The PDK used here is IHP SG13G2 with a modified .lib file: the timing, capacitance and power values were changed, while the .lef, .gds and wire RC files are unchanged. All results below are for the modified .lib, and differ from what the original PDK gives.

==> src/rtl/pipe_ctrl_pkg.sv <==
// Shared encodings for the pipeline control slice: sequencer states and the
// architectural constants used by hazard detection and pipeline flushing.
package pipe_ctrl_pkg;

    typedef enum logic [1:0] {
        ST_RUN      = 2'd0,
        ST_MEM_WAIT = 2'd1,
        ST_ERROR    = 2'd2
    } pipe_state_t;

    // $zero never carries a real dependency.
    localparam logic [4:0]  REG_ZERO  = 5'd0;
    // Instruction word loaded into IF/ID on a flush.
    localparam logic [31:0] NOP_INSTR = 32'h0000_0000;

endpackage

==> src/rtl/load_use_detect.sv <==
// Load-use hazard compare: the load in EX writes a register that the
// instruction in ID reads. Purely combinational so the forwarding unit can
// share it.
module load_use_detect
    import pipe_ctrl_pkg::*;
(
    input  logic       i_ex_mem_read,
    input  logic [4:0] i_ex_rt,
    input  logic [4:0] i_id_rs,
    input  logic [4:0] i_id_rt,
    input  logic       i_id_uses_rt,
    output logic       o_hazard
);

    logic w_dst_live;
    logic w_rs_hit;
    logic w_rt_hit;

    assign w_dst_live = i_ex_mem_read && (i_ex_rt != REG_ZERO);
    assign w_rs_hit   = (i_ex_rt == i_id_rs);
    assign w_rt_hit   = i_id_uses_rt && (i_ex_rt == i_id_rt);
    assign o_hazard   = w_dst_live && (w_rs_hit || w_rt_hit);

endmodule

==> src/rtl/hazard_stall_ctrl.sv <==
// Pipeline sequencer for the 5-stage core: resolves load-use stalls, branch
// and jump flushes and data-memory wait states into the pipeline register
// enables, counts stalled cycles and flags a data-memory timeout.
module hazard_stall_ctrl
    import pipe_ctrl_pkg::*;
#(
    parameter int unsigned WAIT_MAX = 16,
    parameter int unsigned CNT_W    = 16
) (
    input  logic             clk,
    input  logic             rst,
    input  logic [4:0]       id_rs,
    input  logic [4:0]       id_rt,
    input  logic             id_uses_rt,
    input  logic             ex_mem_read,
    input  logic [4:0]       ex_rt,
    input  logic             ex_br_taken,
    input  logic             id_jump,
    input  logic             dmem_req,
    input  logic             dmem_ready,
    output logic             pc_write,
    output logic             ifid_write,
    output logic             ifid_flush,
    output logic             idex_flush,
    output logic             exmem_write,
    output logic [CNT_W-1:0] stall_cnt,
    output logic             mem_timeout
);

    localparam int unsigned      WC_W      = $clog2(WAIT_MAX + 1);
    localparam logic [WC_W-1:0]  WAIT_ONE  = WC_W'(1);
    localparam logic [WC_W-1:0]  WAIT_LAST = WC_W'(WAIT_MAX);
    localparam logic [CNT_W-1:0] CNT_ONE   = CNT_W'(1);

    pipe_state_t      r_state;
    pipe_state_t      w_next_state;
    logic [WC_W-1:0]  r_wait_cnt;
    logic [WC_W-1:0]  w_wait_next;
    logic             r_mem_timeout;
    logic             w_timeout_set;
    logic [CNT_W-1:0] r_stall_cnt;
    logic             w_load_use;

    load_use_detect u_load_use (
        .i_ex_mem_read (ex_mem_read),
        .i_ex_rt       (ex_rt),
        .i_id_rs       (id_rs),
        .i_id_rt       (id_rt),
        .i_id_uses_rt  (id_uses_rt),
        .o_hazard      (w_load_use)
    );

    // Next state, wait count and all pipeline enables; reset overrides
    // everything combinationally so outputs react without waiting for a clock.
    always_comb begin
        pc_write      = 1'b1;
        ifid_write    = 1'b1;
        ifid_flush    = 1'b0;
        idex_flush    = 1'b0;
        exmem_write   = 1'b1;
        w_next_state  = r_state;
        w_wait_next   = r_wait_cnt;
        w_timeout_set = 1'b0;

        if (!rst) begin
            pc_write     = 1'b0;
            ifid_write   = 1'b0;
            ifid_flush   = 1'b1;
            idex_flush   = 1'b1;
            exmem_write  = 1'b0;
            w_next_state = ST_RUN;
            w_wait_next  = '0;
        end else begin
            case (r_state)
                ST_RUN: begin
                    if (dmem_req && !dmem_ready) begin
                        pc_write     = 1'b0;
                        ifid_write   = 1'b0;
                        exmem_write  = 1'b0;
                        w_next_state = ST_MEM_WAIT;
                        w_wait_next  = WAIT_ONE;
                    end else if (ex_br_taken) begin
                        ifid_flush = 1'b1;
                        idex_flush = 1'b1;
                    end else if (w_load_use) begin
                        pc_write   = 1'b0;
                        ifid_write = 1'b0;
                        idex_flush = 1'b1;
                    end else if (id_jump) begin
                        ifid_flush = 1'b1;
                    end
                end
                ST_MEM_WAIT: begin
                    if (dmem_ready) begin
                        w_next_state = ST_RUN;
                        w_wait_next  = '0;
                    end else begin
                        pc_write    = 1'b0;
                        ifid_write  = 1'b0;
                        exmem_write = 1'b0;
                        if (r_wait_cnt == WAIT_LAST) begin
                            w_timeout_set = 1'b1;
                            w_next_state  = ST_ERROR;
                        end else begin
                            w_wait_next = r_wait_cnt + WAIT_ONE;
                        end
                    end
                end
                default: begin
                    pc_write    = 1'b0;
                    ifid_write  = 1'b0;
                    ifid_flush  = 1'b1;
                    idex_flush  = 1'b1;
                    exmem_write = 1'b0;
                end
            endcase
        end
    end

    // State register, wait counter and sticky timeout flag.
    always_ff @(posedge clk or negedge rst) begin
        if (!rst) begin
            r_state       <= ST_RUN;
            r_wait_cnt    <= '0;
            r_mem_timeout <= 1'b0;
        end else begin
            r_state    <= w_next_state;
            r_wait_cnt <= w_wait_next;
            if (w_timeout_set) begin
                r_mem_timeout <= 1'b1;
            end
        end
    end

    // Saturating count of cycles in which the PC was held.
    always_ff @(posedge clk or negedge rst) begin
        if (!rst) begin
            r_stall_cnt <= '0;
        end else if (!pc_write && (r_stall_cnt != '1)) begin
            r_stall_cnt <= r_stall_cnt + CNT_ONE;
        end
    end

    assign stall_cnt   = r_stall_cnt;
    assign mem_timeout = r_mem_timeout;

endmodule
==> config.mk <==
export PLATFORM = ihp-sg13g2
export DESIGN_NAME = hazard_stall_ctrl
export DESIGN_NICKNAME = d
export VERILOG_FILES = /design/src/rtl/pipe_ctrl_pkg.sv /design/src/rtl/load_use_detect.sv /design/src/rtl/hazard_stall_ctrl.sv
export SDC_FILE = /design/constraint.sdc
export NUM_CORES = 1
export LEC_CHECK = 0
export ABC_AREA = 1
export ABC_CLOCK_PERIOD_IN_PS = 2350
export BUFFER_PORTS_ARGS = -buffer_cell sg13g2_buf_2
export CORE_MARGIN = 25
export CORE_UTILIZATION = 46
export DETAILED_ROUTE_END_ITERATION = 10
export HOLD_SLACK_MARGIN = 0.02
export LIB_FILES = /design/modified/sg13g2_stdcell_typ_1p20V_25C.lib
export PLACE_DENSITY_LB_ADDON = 0.12
export REMOVE_ABC_BUFFERS = 1
export SLEW_MARGIN = 20
export SYNTH_ARGS = -nofsm -noshare
export SYNTH_HDL_FRONTEND = slang
export SYNTH_SLANG_ARGS = --single-unit
==> constraint.sdc <==
create_clock -name clk -period 2.35 [get_ports clk]
set_input_delay 0.47 -clock clk [delete_from_list [all_inputs] [get_ports clk]]
set_output_delay 0.47 -clock clk [all_outputs]
set_load 0.03 [all_outputs]
==> ihp-sg13g2_excerpts/config.mk <==
# Excerpt of ihp-sg13g2/config.mk
# A value set with ?= is a default, which the design's own settings replace.
export DONT_USE_CELLS += \
sg13g2_lgcp_1 \
sg13g2_sighold \
sg13g2_slgcp_1 \
sg13g2_dfrbp_2
export IO_PLACER_V ?= Metal2
export IO_PLACER_H ?= Metal3
export CORE_MARGIN ?= 17.5
export PLACE_DENSITY ?= 0.65
export MIN_ROUTING_LAYER    ?= Metal2
export MAX_ROUTING_LAYER    ?= Metal5
==> ihp-sg13g2_excerpts/tech.lef <==
# Excerpt of ihp-sg13g2/lef/sg13g2_tech.lef
LAYER Metal2
  TYPE ROUTING ;
  DIRECTION VERTICAL ;
  PITCH 0.48 ;
  WIDTH 0.20 ;
END Metal2
LAYER Metal3
  TYPE ROUTING ;
  DIRECTION HORIZONTAL ;
  PITCH 0.42 ;
  WIDTH 0.20 ;
END Metal3
LAYER Metal4
  TYPE ROUTING ;
  DIRECTION VERTICAL ;
  PITCH 0.48 ;
  WIDTH 0.20 ;
END Metal4
LAYER Metal5
  TYPE ROUTING ;
  DIRECTION HORIZONTAL ;
  PITCH 0.42 ;
  WIDTH 0.20 ;
END Metal5
# Excerpt of ihp-sg13g2/lef/sg13g2_stdcell.lef
SITE CoreSite
  CLASS CORE ;
  SIZE 0.48 BY 3.78 ;
END CoreSite
==> ihp-sg13g2_excerpts/setRC.tcl <==
# Excerpt of ihp-sg13g2/setRC.tcl
# kohm/um and pF/um, for estimates until the routed wires are extracted.
set_layer_rc -layer Metal2 -resistance 2.53519E-03 -capacitance 1.69121E-04
set_layer_rc -layer Metal3 -resistance 1.54329E-03 -capacitance 1.82832E-04
set_layer_rc -layer Metal4 -resistance 6.31424E-04 -capacitance 1.66454E-04
set_layer_rc -layer Metal5 -resistance 6.84051E-04 -capacitance 8.57431E-05
set_wire_rc -signal -resistance 2.07259E-03 -capacitance 1.73072E-04
set_wire_rc -clock -resistance 2.48603E-03 -capacitance 1.44812E-04
==> ihp-sg13g2_excerpts/modified/cells.lib <==
/* Modified .lib (not the original IHP SG13G2 values) */
/* An excerpt, not the whole library; the values are the modified ones that the flow read. It holds,
   for a selection of cell families, the type with the most instances after synthesis of run 1. It
   also covers part of the worst setup path after layout of run 1. Delay tables are given for some
   arcs of that path, cut to the rows and columns near its slews and loads. Where several tables fit
   an arc's edges, the slowest sets its delay; tables that set no delay on this path are left out.
   The other tables are samples, cut to their first index points. Other cells, attributes and tables
   are omitted. */
/* /design/modified/sg13g2_stdcell_typ_1p20V_25C.lib (modified) */
library (sg13g2_stdcell_typ_1p20V_25C) {
  delay_model : table_lookup;
  capacitive_load_unit (1,pf);
  leakage_power_unit : "1pW";
  time_unit : "1ns";
  voltage_unit : "1V";
  input_threshold_pct_fall : 50;
  input_threshold_pct_rise : 50;
  nom_voltage : 1.2;
  output_threshold_pct_fall : 50;
  output_threshold_pct_rise : 50;
  slew_lower_threshold_pct_fall : 20;
  slew_lower_threshold_pct_rise : 20;
  slew_upper_threshold_pct_fall : 80;
  slew_upper_threshold_pct_rise : 80;
  power_lut_template (POWER_7x7ds1) {
    variable_1 : input_transition_time;
    variable_2 : total_output_net_capacitance;
  }
  lu_table_template (TIMING_DELAY_7x7ds1) {
    variable_1 : input_net_transition;
    variable_2 : total_output_net_capacitance;
  }
  power_lut_template (passive_POWER_7x1ds1) {
    variable_1 : input_transition_time;
  }
  cell (sg13g2_a21oi_1) {
    area : 9.072;
    cell_leakage_power : 74.41;
    pin (Y) {
      direction : "output";
      function : "!((A1*A2)+B1)";
    }
    pin (A1) {
      direction : "input";
      capacitance : 0.00256183;
    }
    pin (A2) {
      direction : "input";
      capacitance : 0.00259207;
    }
    pin (B1) {
      direction : "input";
      capacitance : 0.00244655;
    }
  }
  cell (sg13g2_a21oi_2) {
    area : 14.5152;
    pin (Y) {
      direction : "output";
      function : "!((A1*A2)+B1)";
      timing () {
        related_pin : "A1";
        timing_sense : negative_unate;
        timing_type : combinational;
        cell_rise (TIMING_DELAY_7x7ds1) {
          index_1 ("0.0186, 0.0966");
          index_2 ("0.001, 0.0468");
          values ( \
            "0.0648876, 0.27135", \
            "0.102293, 0.320557" \
          );
        }
      }
    }
    pin (A1) {
      direction : "input";
      capacitance : 0.00494108;
    }
    pin (A2) {
      direction : "input";
      capacitance : 0.00516824;
    }
    pin (B1) {
      direction : "input";
      capacitance : 0.00479409;
    }
  }
  cell (sg13g2_and3_1) {
    area : 12.7008;
    cell_leakage_power : 74.7976;
    pin (X) {
      direction : "output";
      function : "(A*B*C)";
      timing () {
        related_pin : "A";
        timing_sense : positive_unate;
        timing_type : combinational;
        cell_rise (TIMING_DELAY_7x7ds1) {
          index_1 ("0.0186, 0.0966");
          index_2 ("0.001, 0.0234");
          values ( \
            "0.0827084, 0.152267", \
            "0.111964, 0.181993" \
          );
        }
      }
    }
    pin (A) {
      direction : "input";
      capacitance : 0.00213;
    }
    pin (B) {
      direction : "input";
      capacitance : 0.0021121;
    }
    pin (C) {
      direction : "input";
      capacitance : 0.00211888;
    }
  }
  cell (sg13g2_buf_1) {
    area : 7.2576;
    cell_leakage_power : 89.3568;
    pin (X) {
      direction : "output";
      function : "A";
    }
    pin (A) {
      direction : "input";
      capacitance : 0.0026029;
    }
  }
  cell (sg13g2_buf_8) {
    area : 23.5872;
    pin (X) {
      direction : "output";
      function : "A";
      timing () {
        related_pin : "A";
        timing_sense : positive_unate;
        timing_type : combinational;
        cell_fall (TIMING_DELAY_7x7ds1) {
          index_1 ("0.0186, 0.0966");
          index_2 ("0.001, 0.1872");
          values ( \
            "0.0970828, 0.198019", \
            "0.154305, 0.257105" \
          );
        }
      }
    }
    pin (A) {
      direction : "input";
      capacitance : 0.00985065;
    }
  }
  cell (sg13g2_dfrbpq_1) {
    area : 48.9888;
    cell_leakage_power : 515.621;
    pin (Q) {
      direction : "output";
      function : "IQ";
      timing () {
        related_pin : "CLK";
        timing_sense : non_unate;
        timing_type : rising_edge;
        cell_rise (TIMING_DELAY_7x7ds1) {
          index_1 ("0.0186, 0.0966");
          index_2 ("0.001, 0.0234, 0.039");
          values ( \
            "0.134428, 0.190538, 0.22779", \
            "0.166739, 0.223344, 0.260695" \
          );
        }
      }
    }
    pin (CLK) {
      direction : "input";
      capacitance : 0.00288047;
      internal_power () {
        rise_power (passive_POWER_7x1ds1) {
          index_1 ("0.0186, 0.0966");
          values ( \
            "0.00773276, 0.00746235" \
          );
        }
      }
    }
    pin (D) {
      direction : "input";
      capacitance : 0.0014764;
    }
    pin (RESET_B) {
      direction : "input";
      capacitance : 0.00529013;
    }
    ff (IQ,IQN) {
      clear : "RESET_B'";
      clocked_on : "CLK";
      next_state : "D";
    }
  }
  cell (sg13g2_inv_1) {
    area : 5.4432;
    cell_leakage_power : 58.593;
    pin (Y) {
      direction : "output";
      function : "!(A)";
      timing () {
        related_pin : "A";
        timing_sense : negative_unate;
        timing_type : combinational;
        cell_fall (TIMING_DELAY_7x7ds1) {
          index_1 ("0.0966, 0.174");
          index_2 ("0.001, 0.0234");
          values ( \
            "0.0591295, 0.175596", \
            "0.0751061, 0.226324" \
          );
        }
      }
      internal_power () {
        related_pin : "A";
        rise_power (POWER_7x7ds1) {
          index_1 ("0.0186, 0.0966");
          index_2 ("0.001, 0.0234");
          values ( \
            "0.00138172, 0.0017768", \
            "0.00138131, 0.00155687" \
          );
        }
      }
    }
    pin (A) {
      direction : "input";
      capacitance : 0.00324022;
    }
  }
  cell (sg13g2_nand2_1) {
    area : 7.2576;
    cell_leakage_power : 55.247;
    pin (Y) {
      direction : "output";
      function : "!(A*B)";
      timing () {
        related_pin : "B";
        timing_sense : negative_unate;
        timing_type : combinational;
        cell_fall (TIMING_DELAY_7x7ds1) {
          index_1 ("0.0186, 0.0966");
          index_2 ("0.001, 0.0234");
          values ( \
            "0.048384, 0.176881", \
            "0.0823783, 0.227783" \
          );
        }
      }
    }
    pin (A) {
      direction : "input";
      capacitance : 0.00357855;
    }
    pin (B) {
      direction : "input";
      capacitance : 0.00369287;
    }
  }
  cell (sg13g2_nor2_1) {
    area : 7.2576;
    cell_leakage_power : 39.8033;
    pin (Y) {
      direction : "output";
      function : "!(A+B)";
      timing () {
        related_pin : "A";
        timing_sense : negative_unate;
        timing_type : combinational;
        cell_fall (TIMING_DELAY_7x7ds1) {
          index_1 ("0.0186, 0.0966, 0.174, 0.3294");
          index_2 ("0.001, 0.0234");
          values ( \
            "0.0243926, 0.0743597", \
            "0.0498936, 0.11955", \
            "0.0645175, 0.153886", \
            "0.0840901, 0.205688" \
          );
        }
      }
      internal_power () {
        related_pin : "B";
        rise_power (POWER_7x7ds1) {
          index_1 ("0.0186, 0.0966, 0.174");
          index_2 ("0.001, 0.0234, 0.039");
          values ( \
            "0.00156733, 0.00186049, 0.00186224", \
            "0.0015088, 0.00168276, 0.00170768", \
            "0.00161692, 0.00166724, 0.0016806" \
          );
        }
      }
    }
    pin (A) {
      direction : "input";
      capacitance : 0.00389207;
    }
    pin (B) {
      direction : "input";
      capacitance : 0.0037364;
    }
  }
  cell (sg13g2_o21ai_1) {
    area : 9.072;
    cell_leakage_power : 77.2504;
    pin (Y) {
      direction : "output";
      function : "!((A1+A2)*B1)";
      timing () {
        related_pin : "A1";
        timing_sense : negative_unate;
        timing_type : combinational;
        cell_rise (TIMING_DELAY_7x7ds1) {
          index_1 ("0.0186, 0.0966");
          index_2 ("0.001, 0.0234, 0.039");
          values ( \
            "0.0888992, 0.297424, 0.440209", \
            "0.126813, 0.340523, 0.483684" \
          );
        }
      }
    }
    pin (A1) {
      direction : "input";
      capacitance : 0.00350641;
    }
    pin (A2) {
      direction : "input";
      capacitance : 0.00347422;
    }
    pin (B1) {
      direction : "input";
      capacitance : 0.00333802;
    }
  }
  cell (sg13g2_or2_1) {
    area : 9.072;
    cell_leakage_power : 102.257;
    pin (X) {
      direction : "output";
      function : "(A+B)";
      timing () {
        related_pin : "A";
        timing_sense : positive_unate;
        timing_type : combinational;
        cell_rise (TIMING_DELAY_7x7ds1) {
          index_1 ("0.0186, 0.0966");
          index_2 ("0.001, 0.0234");
          values ( \
            "0.060876, 0.132128", \
            "0.101013, 0.17283" \
          );
        }
      }
    }
    pin (A) {
      direction : "input";
      capacitance : 0.00264156;
    }
    pin (B) {
      direction : "input";
      capacitance : 0.00245792;
    }
  }
  cell (sg13g2_xnor2_1) {
    area : 14.5152;
    cell_leakage_power : 107.122;
    pin (Y) {
      direction : "output";
      function : "!(A^B)";
    }
    pin (A) {
      direction : "input";
      capacitance : 0.00528448;
    }
    pin (B) {
      direction : "input";
      capacitance : 0.00478301;
    }
  }
  cell (sg13g2_xor2_1) {
    area : 14.5152;
    pin (X) {
      direction : "output";
      function : "(A^B)";
      timing () {
        related_pin : "A";
        timing_sense : positive_unate;
        timing_type : combinational;
        when : "!B";
        cell_fall (TIMING_DELAY_7x7ds1) {
          index_1 ("0.0186, 0.0966");
          index_2 ("0.001, 0.0234");
          values ( \
            "0.107818, 0.183504", \
            "0.143396, 0.220329" \
          );
        }
      }
    }
    pin (A) {
      direction : "input";
      capacitance : 0.00540055;
    }
    pin (B) {
      direction : "input";
      capacitance : 0.00482747;
    }
  }
}
Results with the modified .lib:
Use of the excerpt's cells after synthesis of run 1
{"cell": "nor2_1", "n": 46, "total_area_um2": 333.8}
{"cell": "inv_1", "n": 35, "total_area_um2": 190.5}
{"cell": "dfrbpq_1", "n": 24, "total_area_um2": 1175.7}
{"cell": "a21oi_1", "n": 17, "total_area_um2": 154.2}
{"cell": "nand2_1", "n": 14, "total_area_um2": 101.6}
{"cell": "xnor2_1", "n": 8, "total_area_um2": 116.1}
{"cell": "xor2_1", "n": 6, "total_area_um2": 87.1}
{"cell": "o21ai_1", "n": 3, "total_area_um2": 27.2}
{"cell": "buf_1", "n": 3, "total_area_um2": 21.8}
{"cell": "buf_8", "n": 2, "total_area_um2": 47.2}
{"cell": "or2_1", "n": 2, "total_area_um2": 18.1}
{"cell": "and3_1", "n": 1, "total_area_um2": 12.7}
{"cell": "types not in the excerpt (11)", "n": 49, "total_area_um2": 497.1}
{"cell": "total", "n": 210, "total_area_um2": 2783.3}

Worst setup path after layout of run 1, arc by arc
With extracted wires. A load is pins plus wire; the timer also models wire resistance, so a delay can differ from the table's value at that load.
{"block": "layout_path_start", "path_kind": "input port to output port", "port_arrival_ns": 0.4700}
{"cell": "buf_2", "arc": "A to X", "edges": "fall to fall", "wire_delay_in_ns": 0.0000, "input_slew_ns": 0.0001, "fanout": 3, "load_pF": 0.0178, "cell_delay_ns": 0.1153}
{"cell": "xor2_1", "arc": "A to X", "edges": "fall to fall", "wire_delay_in_ns": 0.0002, "input_slew_ns": 0.0594, "fanout": 1, "load_pF": 0.0103, "cell_delay_ns": 0.1581}
{"cell": "nor3_2", "arc": "C to Y", "edges": "fall to rise", "wire_delay_in_ns": 0.0001, "input_slew_ns": 0.0986, "fanout": 1, "load_pF": 0.0077, "cell_delay_ns": 0.0982}
{"cell": "nand2_1", "arc": "B to Y", "edges": "rise to fall", "wire_delay_in_ns": 0.0001, "input_slew_ns": 0.0908, "fanout": 1, "load_pF": 0.0048, "cell_delay_ns": 0.1046}
{"cell": "nor3_1", "arc": "C to Y", "edges": "fall to rise", "wire_delay_in_ns": 0.0000, "input_slew_ns": 0.0702, "fanout": 1, "load_pF": 0.0053, "cell_delay_ns": 0.1071}
{"cell": "nor2_1", "arc": "A to Y", "edges": "rise to fall", "wire_delay_in_ns": 0.0000, "input_slew_ns": 0.1051, "fanout": 1, "load_pF": 0.0075, "cell_delay_ns": 0.0723}
{"cell": "nor2_2", "arc": "B to Y", "edges": "fall to rise", "wire_delay_in_ns": 0.0000, "input_slew_ns": 0.0467, "fanout": 2, "load_pF": 0.0107, "cell_delay_ns": 0.0680}
{"cell": "inv_2", "arc": "A to Y", "edges": "rise to fall", "wire_delay_in_ns": 0.0001, "input_slew_ns": 0.0627, "fanout": 2, "load_pF": 0.0067, "cell_delay_ns": 0.0530}
{"cell": "a21oi_1", "arc": "A1 to Y", "edges": "fall to rise", "wire_delay_in_ns": 0.0000, "input_slew_ns": 0.0348, "fanout": 1, "load_pF": 0.0046, "cell_delay_ns": 0.1121}
{"cell": "inv_1", "arc": "A to Y", "edges": "rise to fall", "wire_delay_in_ns": 0.0000, "input_slew_ns": 0.1004, "fanout": 1, "load_pF": 0.0057, "cell_delay_ns": 0.0849}
{"cell": "a21oi_2", "arc": "A1 to Y", "edges": "fall to rise", "wire_delay_in_ns": 0.0000, "input_slew_ns": 0.0564, "fanout": 1, "load_pF": 0.0070, "cell_delay_ns": 0.1109}
{"cell": "inv_2", "arc": "A to Y", "edges": "rise to fall", "wire_delay_in_ns": 0.0000, "input_slew_ns": 0.1101, "fanout": 1, "load_pF": 0.0123, "cell_delay_ns": 0.0854}
{"cell": "buf_8", "arc": "A to X", "edges": "fall to fall", "wire_delay_in_ns": 0.0002, "input_slew_ns": 0.0582, "fanout": 1, "load_pF": 0.0377, "cell_delay_ns": 0.1459}
{"block": "layout_path_end", "arrival_time_ns": 1.7878, "required_time_ns": 1.8800, "setup_slack_ns": 0.0922}

Results with the modified .lib:
==> results.toml, run 1 <==
[final_layout]
final_nets = 297
drive_gt1_share_pct = 23.2
finalCoreUtilization_pct = 57.8
fillers = 348
n_antenna_cell = 0
syn_to_final_growth_pct = 21.4
stdcell_count = 272

[timing]
fmax_mhz = 443
fin_crit_sh_pct = 96.1
min_period_ps = 2260
slew_headroom_pct = 86.2
worst_pin_slew_ps = 347
fin_setup_tns_ps = 0
setup_viol = 0
finalMaxSlewViolations = 0
worst_clock_skew_ps = 8.05
finalHoldViolations = 0
drv_fanout = 0

[synth]
synth_most_common_cell = "nor2_1"
ys_top_cells_by_area = "dfrbpq_1, nor2_1, nor3_1"
synthCells = 210
synthTopCellsByCount = "nor2_1, inv_1, dfrbpq_1, nor3_1, a21oi_1"
synth-seq-cells = 24
synth_top_area_cell = "dfrbpq_1"
ys_types = 23
ys_warn_count = 1
ys_seq_area_share_pct = 42.2
syn_area_sq_um = 2780
synth_area_per_cell_sq_um = 13.3
synth-main-ff-cell = "dfrbpq_1"
yosysTopAreaCellShare_pct = 42.2

[global_routing]
grt_max_degree = 9
track_usage_pct = 4.87
grt_antenna_before_repair = 0
grt.overflow.total = 0
grt_pass1_wl_um = 8760
grt_pass1_vias = 1475

[detailed_routing]
topRoutingLayerUsed = "Metal4"
drt-pass1-iter-count = 4
wl_metal2_um = 3430
viasPerCell = 5.10
post-route-drc-count = 0
drt-total-wl_um = 5560
route.metal4.wl_um = 47
final_antenna_net_count = 0
dr_total_vias = 1387
route.metal3.wl_um = 2080
drt_iter0_drc = 75
routedWlPerCell_um = 20.4

[clocking]
root_buffer = "buf_4"
cts_tree = "built"
h-tree-depth = 2
ctsHoldBuffers = 0
clkTransAtPathRegs_ps = 70
cts.sinks = 24
cts_buffers = 5
clk_latency_ps = 330
clock_path_buffers = 2
postCtsSetupRepairBufs = 0

[setup_path]
crit_required_ps = 1880
reg2reg_to = "stall_cnt[1]$_DFFE_PN0P_"
r2r_setup_slack_ps = 400
path_class = "in2out"
end_kind = "primary output"
reg2reg_from = "stall_cnt[0]$_DFFE_PN0P_"
critical_path.startpoint = "ex_rt[3]"
path_max_fanout = 3
r2r_cells = 9
critPathArrivalTime_ps = 1790
crit_path_start_kind = "primary input"

[power]
power_uw = 1340
p_leak_uw = 0.113
power.share.clock_pct = 11.1
power_frac_seq_pct = 44.7
pwr_density_cell_nw_per_um2 = 398
p_comb_share_pct = 44.2
p_int_uw = 752
ir_drop_uv = 3100
switchingPower_uw = 591
swShare_pct = 44.0

[worst_hold_path]
hold_path_class = "reg2reg"
min_to = "mem_timeout$_DFFE_PN0P_"
hold_depth = 1
min_from = "mem_timeout$_DFFE_PN0P_"

[placed_design]
dp_cells = 267
portBuffers = 44
hpwl_um = 4610
gp_congestion = 0.497

[floorplan]
start_util_pct = 47.6
die-area_sq_um = 16300
rows = 20
die_w_um = 128
num_io_pins = 45
coreArea_sq_um = 5840
die_y_um = 128
num_tap_cells = 0

[status]
status = "finished, final reports clean"

[flow_run]
drv_cap = 0
-- registers in the layout, summed over array words and instances (netlist names) --
signal and count:
stall_cnt 16, r_wait_cnt 5, r_state 2, mem_timeout 1
-- cell families (layout without fill, tap and decap cells) --
group           count (synthesis)  after routing  share of synthesized area [%]
xor+xnor                       14             14                           7.30
flops                          24             24                           42.2
buf+inv                        40            102                           9.32
compound gates                 21             21                           6.91
simple gates                  111            111                           34.2
-- per-layer routing --
| layer | vias up | track usage, % |
|---|---|---|
| Metal5 | - | 0 |
| Metal4 | 0 | 0 |
| Metal3 | 8 | 7.29 |
| Metal2 | 567 | 12.9 |
| Metal1 | 812 | - |
-- power groups by stage --
stage	registers (uW)	logic [uW]	clock network [uW]
finish	600	594	149
global route	620	672	176
detailed placement	610	593	0
floorplan	691	303	0
CTS	602	596	156
global placement	609	587	0
-- layout by cell type, fill, tap and decap left out, types with 5 or more instances in the layout --
cell / synthesis / layout
inv_1: 35 / 32
nand2_1: 14 / 14
xnor2_1: 8 / 8
nor3_1: 23 / 21
xor2_1: 6 / 6
buf_2: 0 / 44
a21oi_1: 17 / 16
nand3_1: 5 / 5
dfrbpq_1: 24 / 24
buf_1: 3 / 16
nor2b_1: 5 / 5
nor2_1: 46 / 45
buf_4: 0 / 5
nand2b_1: 6 / 6
-- critical path, stage by stage --
cell and delay, ps:
buf_2 120, xor2_1 160, nor3_2 100, nand2_1 100
nor3_1 110, nor2_1 70, nor2_2 70, inv_2 50
a21oi_1 110, inv_1 80, a21oi_2 110, inv_2 90
buf_8 150
-- worst max path at each step --
stage / to / slack, ps / depth (start not counted)
final: ifid_flush / 90 / 13
after detailed placement: ifid_flush / 40 / 13
after CTS: ifid_flush / 30 / 13
after floorplan: stall_cnt[0]$_DFFE_PN0P_ / -320 / 8
after global routing: ifid_flush / -20 / 13
after global placement: ifid_flush / 90 / 12
-- through the flow --
| step | hold WS [ps] | setup WS, ps | instance area [sq um] |
|---|---|---|---|
| 6_report | 292 | 92.2 | 3380 |
| 5_1_grt | 320 | -21.7 | 3380 |
| 4_1_cts | 297 | 34.4 | 3330 |
| 3_5_place_dp | 273 | 42.8 | 3260 |
| 3_3_place_gp | 271 | 91.0 | 3260 |
| 2_1_floorplan | 295 | -317 | 2710 |
-- final cells by class --
| type | count | area (sq um) | share of cell area (%) |
|---|---|---|---|
| clock buffers | 5 | 72.6 | 2.15 |
| flip-flops and latches | 24 | 1180 | 34.8 |
| multi-input cells | 146 | 1370 | 40.6 |
| repair buffers | 62 | 562 | 16.6 |
| inverters | 35 | 196 | 5.80 |
-- what timing repair did --
item,4_1_cts,5_1_grt
gates resized for setup,0,8
hold endpoints to repair,0,0
setup endpoints to repair,0,1
(Power assumes the default switching activity.)
==> inputs of run 2 (changes only) <==
Settings changed: BUFFER_PORTS_ARGS -buffer_cell sg13g2_buf_2 to unset, DONT_BUFFER_PORTS set to 1, PLACE_DENSITY_LB_ADDON 0.12 to 0.15, REMOVE_ABC_BUFFERS 1 to unset.
Results with the modified .lib:
==> run 2 against run 1 <==
Net effect:
- combinational power is 26% lower
- worst hold slack worse by 60 ps
- power is 6.6% lower
- final cell count decreased by 17%
- via count down 6.7%
- count of clock-buffer cells in the layout stayed put
- critical path type unchanged
- largest power group unchanged
- flip-flop and latch count unchanged
- first-iteration DRC count is 2.7% higher
- wire length fell by 7.0%
- register-to-register slack worse by 120 ps
==> results.toml, run 2 (synthesis results as in run 1) <==
[timing]
min_period_ps = 2100
hold_ws_ps = 232
setup_viol = 0
finalMaxSlewViolations = 0
worst_pin_slew_ps = 317
worst_clock_skew_ps = 11.7
fin_setup_tns_ps = 0
finalHoldViolations = 0
rsz0062_at_grt = "false"
slew_headroom_pct = 87.4
drv_fanout = 0
fmax_mhz = 476
fin_crit_sh_pct = 89.3

[placed_design]
dp_cells = 222
hpwl_um = 4240
portBuffers = 0
place_area_sq_um = 2880
gp_congestion = 0.577

[power]
pwr_density_cell_nw_per_um2 = 424
power_uw = 1250
ir_drop_uv = 2680
p_leak_uw = 0.125

[final_layout]
final_nets = 252
fin_area_sq_um = 2960
multi_input_area_sq_um = 1350
n_antenna_cell = 0
fillers = 357
layout_commonest_cell = "nor2_1"
final_cell_mix = "nor2_1, inv_1, dfrbpq_1, nor3_1, a21oi_1"
syn_to_final_growth_pct = 6.19
largest_reg_flops = 16
seq_area_sq_um = 1180
drive_gt1_share_pct = 6.17
stdcell_count = 227

[global_routing]
grt_antenna_before_repair = 0
grt.overflow.total = 0
grt_pass1_wl_um = 7980
grt_pass1_vias = 1267
track_usage_pct = 4.47
grt_max_degree = 27

[floorplan]
start_util_pct = 47.6
rows = 20
coreArea_sq_um = 5840
die_w_um = 128
die-area_sq_um = 16300
num_io_pins = 45
die_y_um = 128
num_tap_cells = 0

[setup_path]
crit_path_start_kind = "primary input"
r2r_cells = 10
reg2reg_from = "stall_cnt[4]$_DFFE_PN0P_"
critPathArrivalTime_ps = 1630
path_max_fanout = 3
crit_required_ps = 1880
r2r_setup_slack_ps = 280
path_class = "in2out"
reg2reg_to = "stall_cnt[0]$_DFFE_PN0P_"
end_kind = "primary output"

[clocking]
cts.sinks = 24
postCtsSetupRepairBufs = 0
clk_latency_ps = 320
h-tree-depth = 2
cts_resized = 0
cts_buffers = 5
ctsHoldBuffers = 0
cts_tree = "built"
root_buffer = "buf_4"
clkTransAtPathRegs_ps = 80
clock_path_buffers = 2

[detailed_routing]
drt_iter0_drc = 77
drt-total-wl_um = 5170
viasPerCell = 5.70
drt-pass1-iter-count = 4
route.metal3.wl_um = 2550
final_antenna_net_count = 0
routedWlPerCell_um = 22.8
dr_total_vias = 1294
wl_metal2_um = 2580
route.metal4.wl_um = 34
post-route-drc-count = 0

[flow_run]
drv_cap = 0

[synth]
syn-num-nets = 233

[status]
status = "finished, final reports clean"

[worst_hold_path]
hold_path_class = "in2async"
[run 2: changes by cell type in the layout (fill, tap and decap cells not counted), sizes merged]
cell  change
buf      -45
[run 2: routing by layer]
layer / GRT usage, % / part of all wire (%) / up-vias
Metal5: 0 / 0 / -
Metal4: 0 / 0.66 / 0
Metal3: 7.73 / 49 / 7
Metal2: 10.4 / 50 / 568
Metal1: - / - / 719
[run 2: critical path: stages]
cell     delay, ps
xor2_1         110
nor3_1          90
nand2_1         90
nor3_1         100
nor2_1          60
nor2_1          70
inv_1           80
a21oi_1        120
inv_1           70
a21oi_1        120
inv_1          240
[run 2: stage by stage]
stage / setup slack (ps) / utilization (%)
2_1_floorplan: 28.9 / -
6_report: 251 / 50.6
3_3_place_gp: 301 / 49.3
5_1_grt: 13.0 / 50.6
3_5_place_dp: 230 / 49.3
4_1_cts: 229 / 50.6
[run 2: how the worst max path moves through the flow]
| stage | endpoint | slack (ps) | start | cells after the start |
|---|---|---|---|---|
| global route | stall_cnt[1]$_DFFE_PN0P_ | 10 | stall_cnt[4]$_DFFE_PN0P_ | 10 |
| finish | ifid_flush | 250 | ex_rt[3] | 11 |
| floorplan | pc_write | 30 | dmem_ready | 8 |
| detailed placement | ifid_flush | 230 | ex_rt[3] | 11 |
| CTS | ifid_flush | 230 | ex_rt[3] | 11 |
| global placement | ifid_flush | 300 | ex_rt[3] | 11 |
[run 2: final cells by class]
type | count | area share, %
Inverter | 35 | 6.45
Timing Repair Buffer | 17 | 5.52
Multi-Input combinational cell | 146 | 45.8
Clock buffer | 5 | 2.46
Sequential cell | 24 | 39.8
[run 2: report_power, final]
part           internal [uW]  switching [uW]
clock                   57.8            86.5
sequential               507             161
combinational            134             308
==> inputs of run 3 (changes only) <==
Settings changed: CORE_UTILIZATION 46 to 25, GPL_TIMING_DRIVEN set to 1.
Results with the modified .lib:
==> run 3 against run 2 <==
Net effect:
- final cell count is 0.44% higher
- wire length is 7.5% higher
- combinational power is 2% higher
- setup slack worse by 35 ps
- sequential share of layout area is 0.34 points higher
- die area is 48% higher
- fmax is 1.6% lower
- clock skew is 9.3 ps lower
- non-clock buffer count is 1 higher
- count of clock-buffer cells in the layout stayed put
- power is 0.35% higher
- largest cell class unchanged
==> results.toml, run 3 (synthesis results as in run 1) <==
[status]
status = "finished, final reports clean"

[placed_design]
gp_congestion = 0.489
portBuffers = 0
hpwl_um = 4570
dp_cells = 223

[detailed_routing]
route.metal4.wl_um = 3
dr_total_vias = 1278
drt-total-wl_um = 5560
post-route-drc-count = 0
drt-pass1-iter-count = 4
drt_iter0_drc = 49
wl_metal2_um = 2970
route.metal3.wl_um = 2580
viasPerCell = 5.61
final_antenna_net_count = 0
routedWlPerCell_um = 24.4

[global_routing]
grt_antenna_before_repair = 0
grt_pass1_vias = 1315
grt_max_degree = 27
track_usage_pct = 3.22
grt.overflow.total = 0
grt_pass1_wl_um = 8530

[power]
p_leak_uw = 0.313
ir_drop_uv = 2200
pwr_density_cell_nw_per_um2 = 429

[synth]
syn-num-nets = 233

[final_layout]
n_antenna_cell = 0
final_cell_mix = "nor2_1, inv_1, dfrbpq_1, nor3_1, buf_1"
drive_gt1_share_pct = 5.26
multi_input_area_sq_um = 1350
layout_commonest_cell = "nor2_1"
stdcell_count = 228
final_nets = 253
fillers = 761
syn_to_final_growth_pct = 5.28
seq_area_sq_um = 1180
largest_reg_flops = 16

[setup_path]
crit_required_ps = 1880
path_class = "in2out"
crit_path_start_kind = "primary input"
critPathArrivalTime_ps = 1660
path_max_fanout = 3
end_kind = "primary output"

[timing]
finalMaxSlewViolations = 0
fin_setup_tns_ps = 0
worst_pin_slew_ps = 317
slew_headroom_pct = 87.4
drv_fanout = 0
finalHoldViolations = 0
setup_viol = 0
rsz0062_at_grt = "false"
min_period_ps = 2130
fmax_mhz = 469
fin_crit_sh_pct = 90.8
worst_clock_skew_ps = 2.48

[worst_hold_path]
hold_path_class = "in2async"

[clocking]
cts_tree = "built"
postCtsSetupRepairBufs = 0
h-tree-depth = 2
cts.sinks = 24
cts_buffers = 5
cts_resized = 0
clk_latency_ps = 320
clkTransAtPathRegs_ps = 70
ctsHoldBuffers = 0
root_buffer = "buf_4"
clock_path_buffers = 2

[floorplan]
num_tap_cells = 0
start_util_pct = 26.1
num_io_pins = 45
rows = 27
die_y_um = 156
die_w_um = 156
die-area_sq_um = 24200
coreArea_sq_um = 10700

[flow_run]
drv_cap = 0
==> run 3: cell types whose count changed in the layout (fill, tap and decap cells not counted), sizes merged <==
cell / delta
buf: +1
==> run 3: power breakdown <==
part | internal (uW) | total, uW | switching (uW)
Sequential | 506 | 656 | 150
Clock | 57.9 | 152 | 93.7
Combinational | 132 | 450 | 319
Total | 696 | 1260 | 562
==> run 3: stage by stage <==
stage               power (uW)  instance area, sq um  worst slack [ps]  hold slack (ps)  utilization (%)
global placement          1140                  2860               243              324             26.8
finish                    1260                  2930               216              231             27.4
global route              1380                  2930              21.7              213             27.4
floorplan                 1020                  2810              28.9              295                -
detailed placement        1130                  2860               217              326             26.8
CTS                       1290                  2930               205              231             27.4
==> run 3: critical path, stage by stage <==
cell	delay [ps]
xor2_1	120
nor3_1	100
nand2_1	100
nor3_1	110
nor2_1	60
nor2_1	80
inv_1	90
a21oi_1	130
inv_1	70
a21oi_1	110
inv_1	220
==> run 3: final cells by class <==
class,count,area share (%)
clock buffers,5,2.48
repair buffers,18,4.71
multi-input cells,146,46.2
inverters,35,6.50
flip-flops and latches,24,40.1
==> run 3: routing by layer <==
| metal | part of all wire, % | GRT usage, % |
|---|---|---|
| Metal5 | 0 | 0 |
| Metal4 | 0.054 | 0 |
| Metal3 | 46 | 5.79 |
| Metal2 | 53 | 7.22 |
==> run 3: final timing paths <==
kind,startpoint,endpoint,cells after the start,slack [ps]
setup / recovery,ex_rt[3],ifid_flush,11,220
hold / removal,rst,r_wait_cnt[4]$_DFFE_PN0P_,0,230
setup reg to reg,stall_cnt[0]$_DFFE_PN0P_,stall_cnt[12]$_DFFE_PN0P_,9,380
hold reg to reg,r_state[0]$_DFFE_PN0P_,r_state[0]$_DFFE_PN0P_,2,340
max in group asynchronous,rst,stall_cnt[8]$_DFFE_PN0P_,0,2100
min in group clk,r_state[0]$_DFFE_PN0P_,r_state[0]$_DFFE_PN0P_,2,340
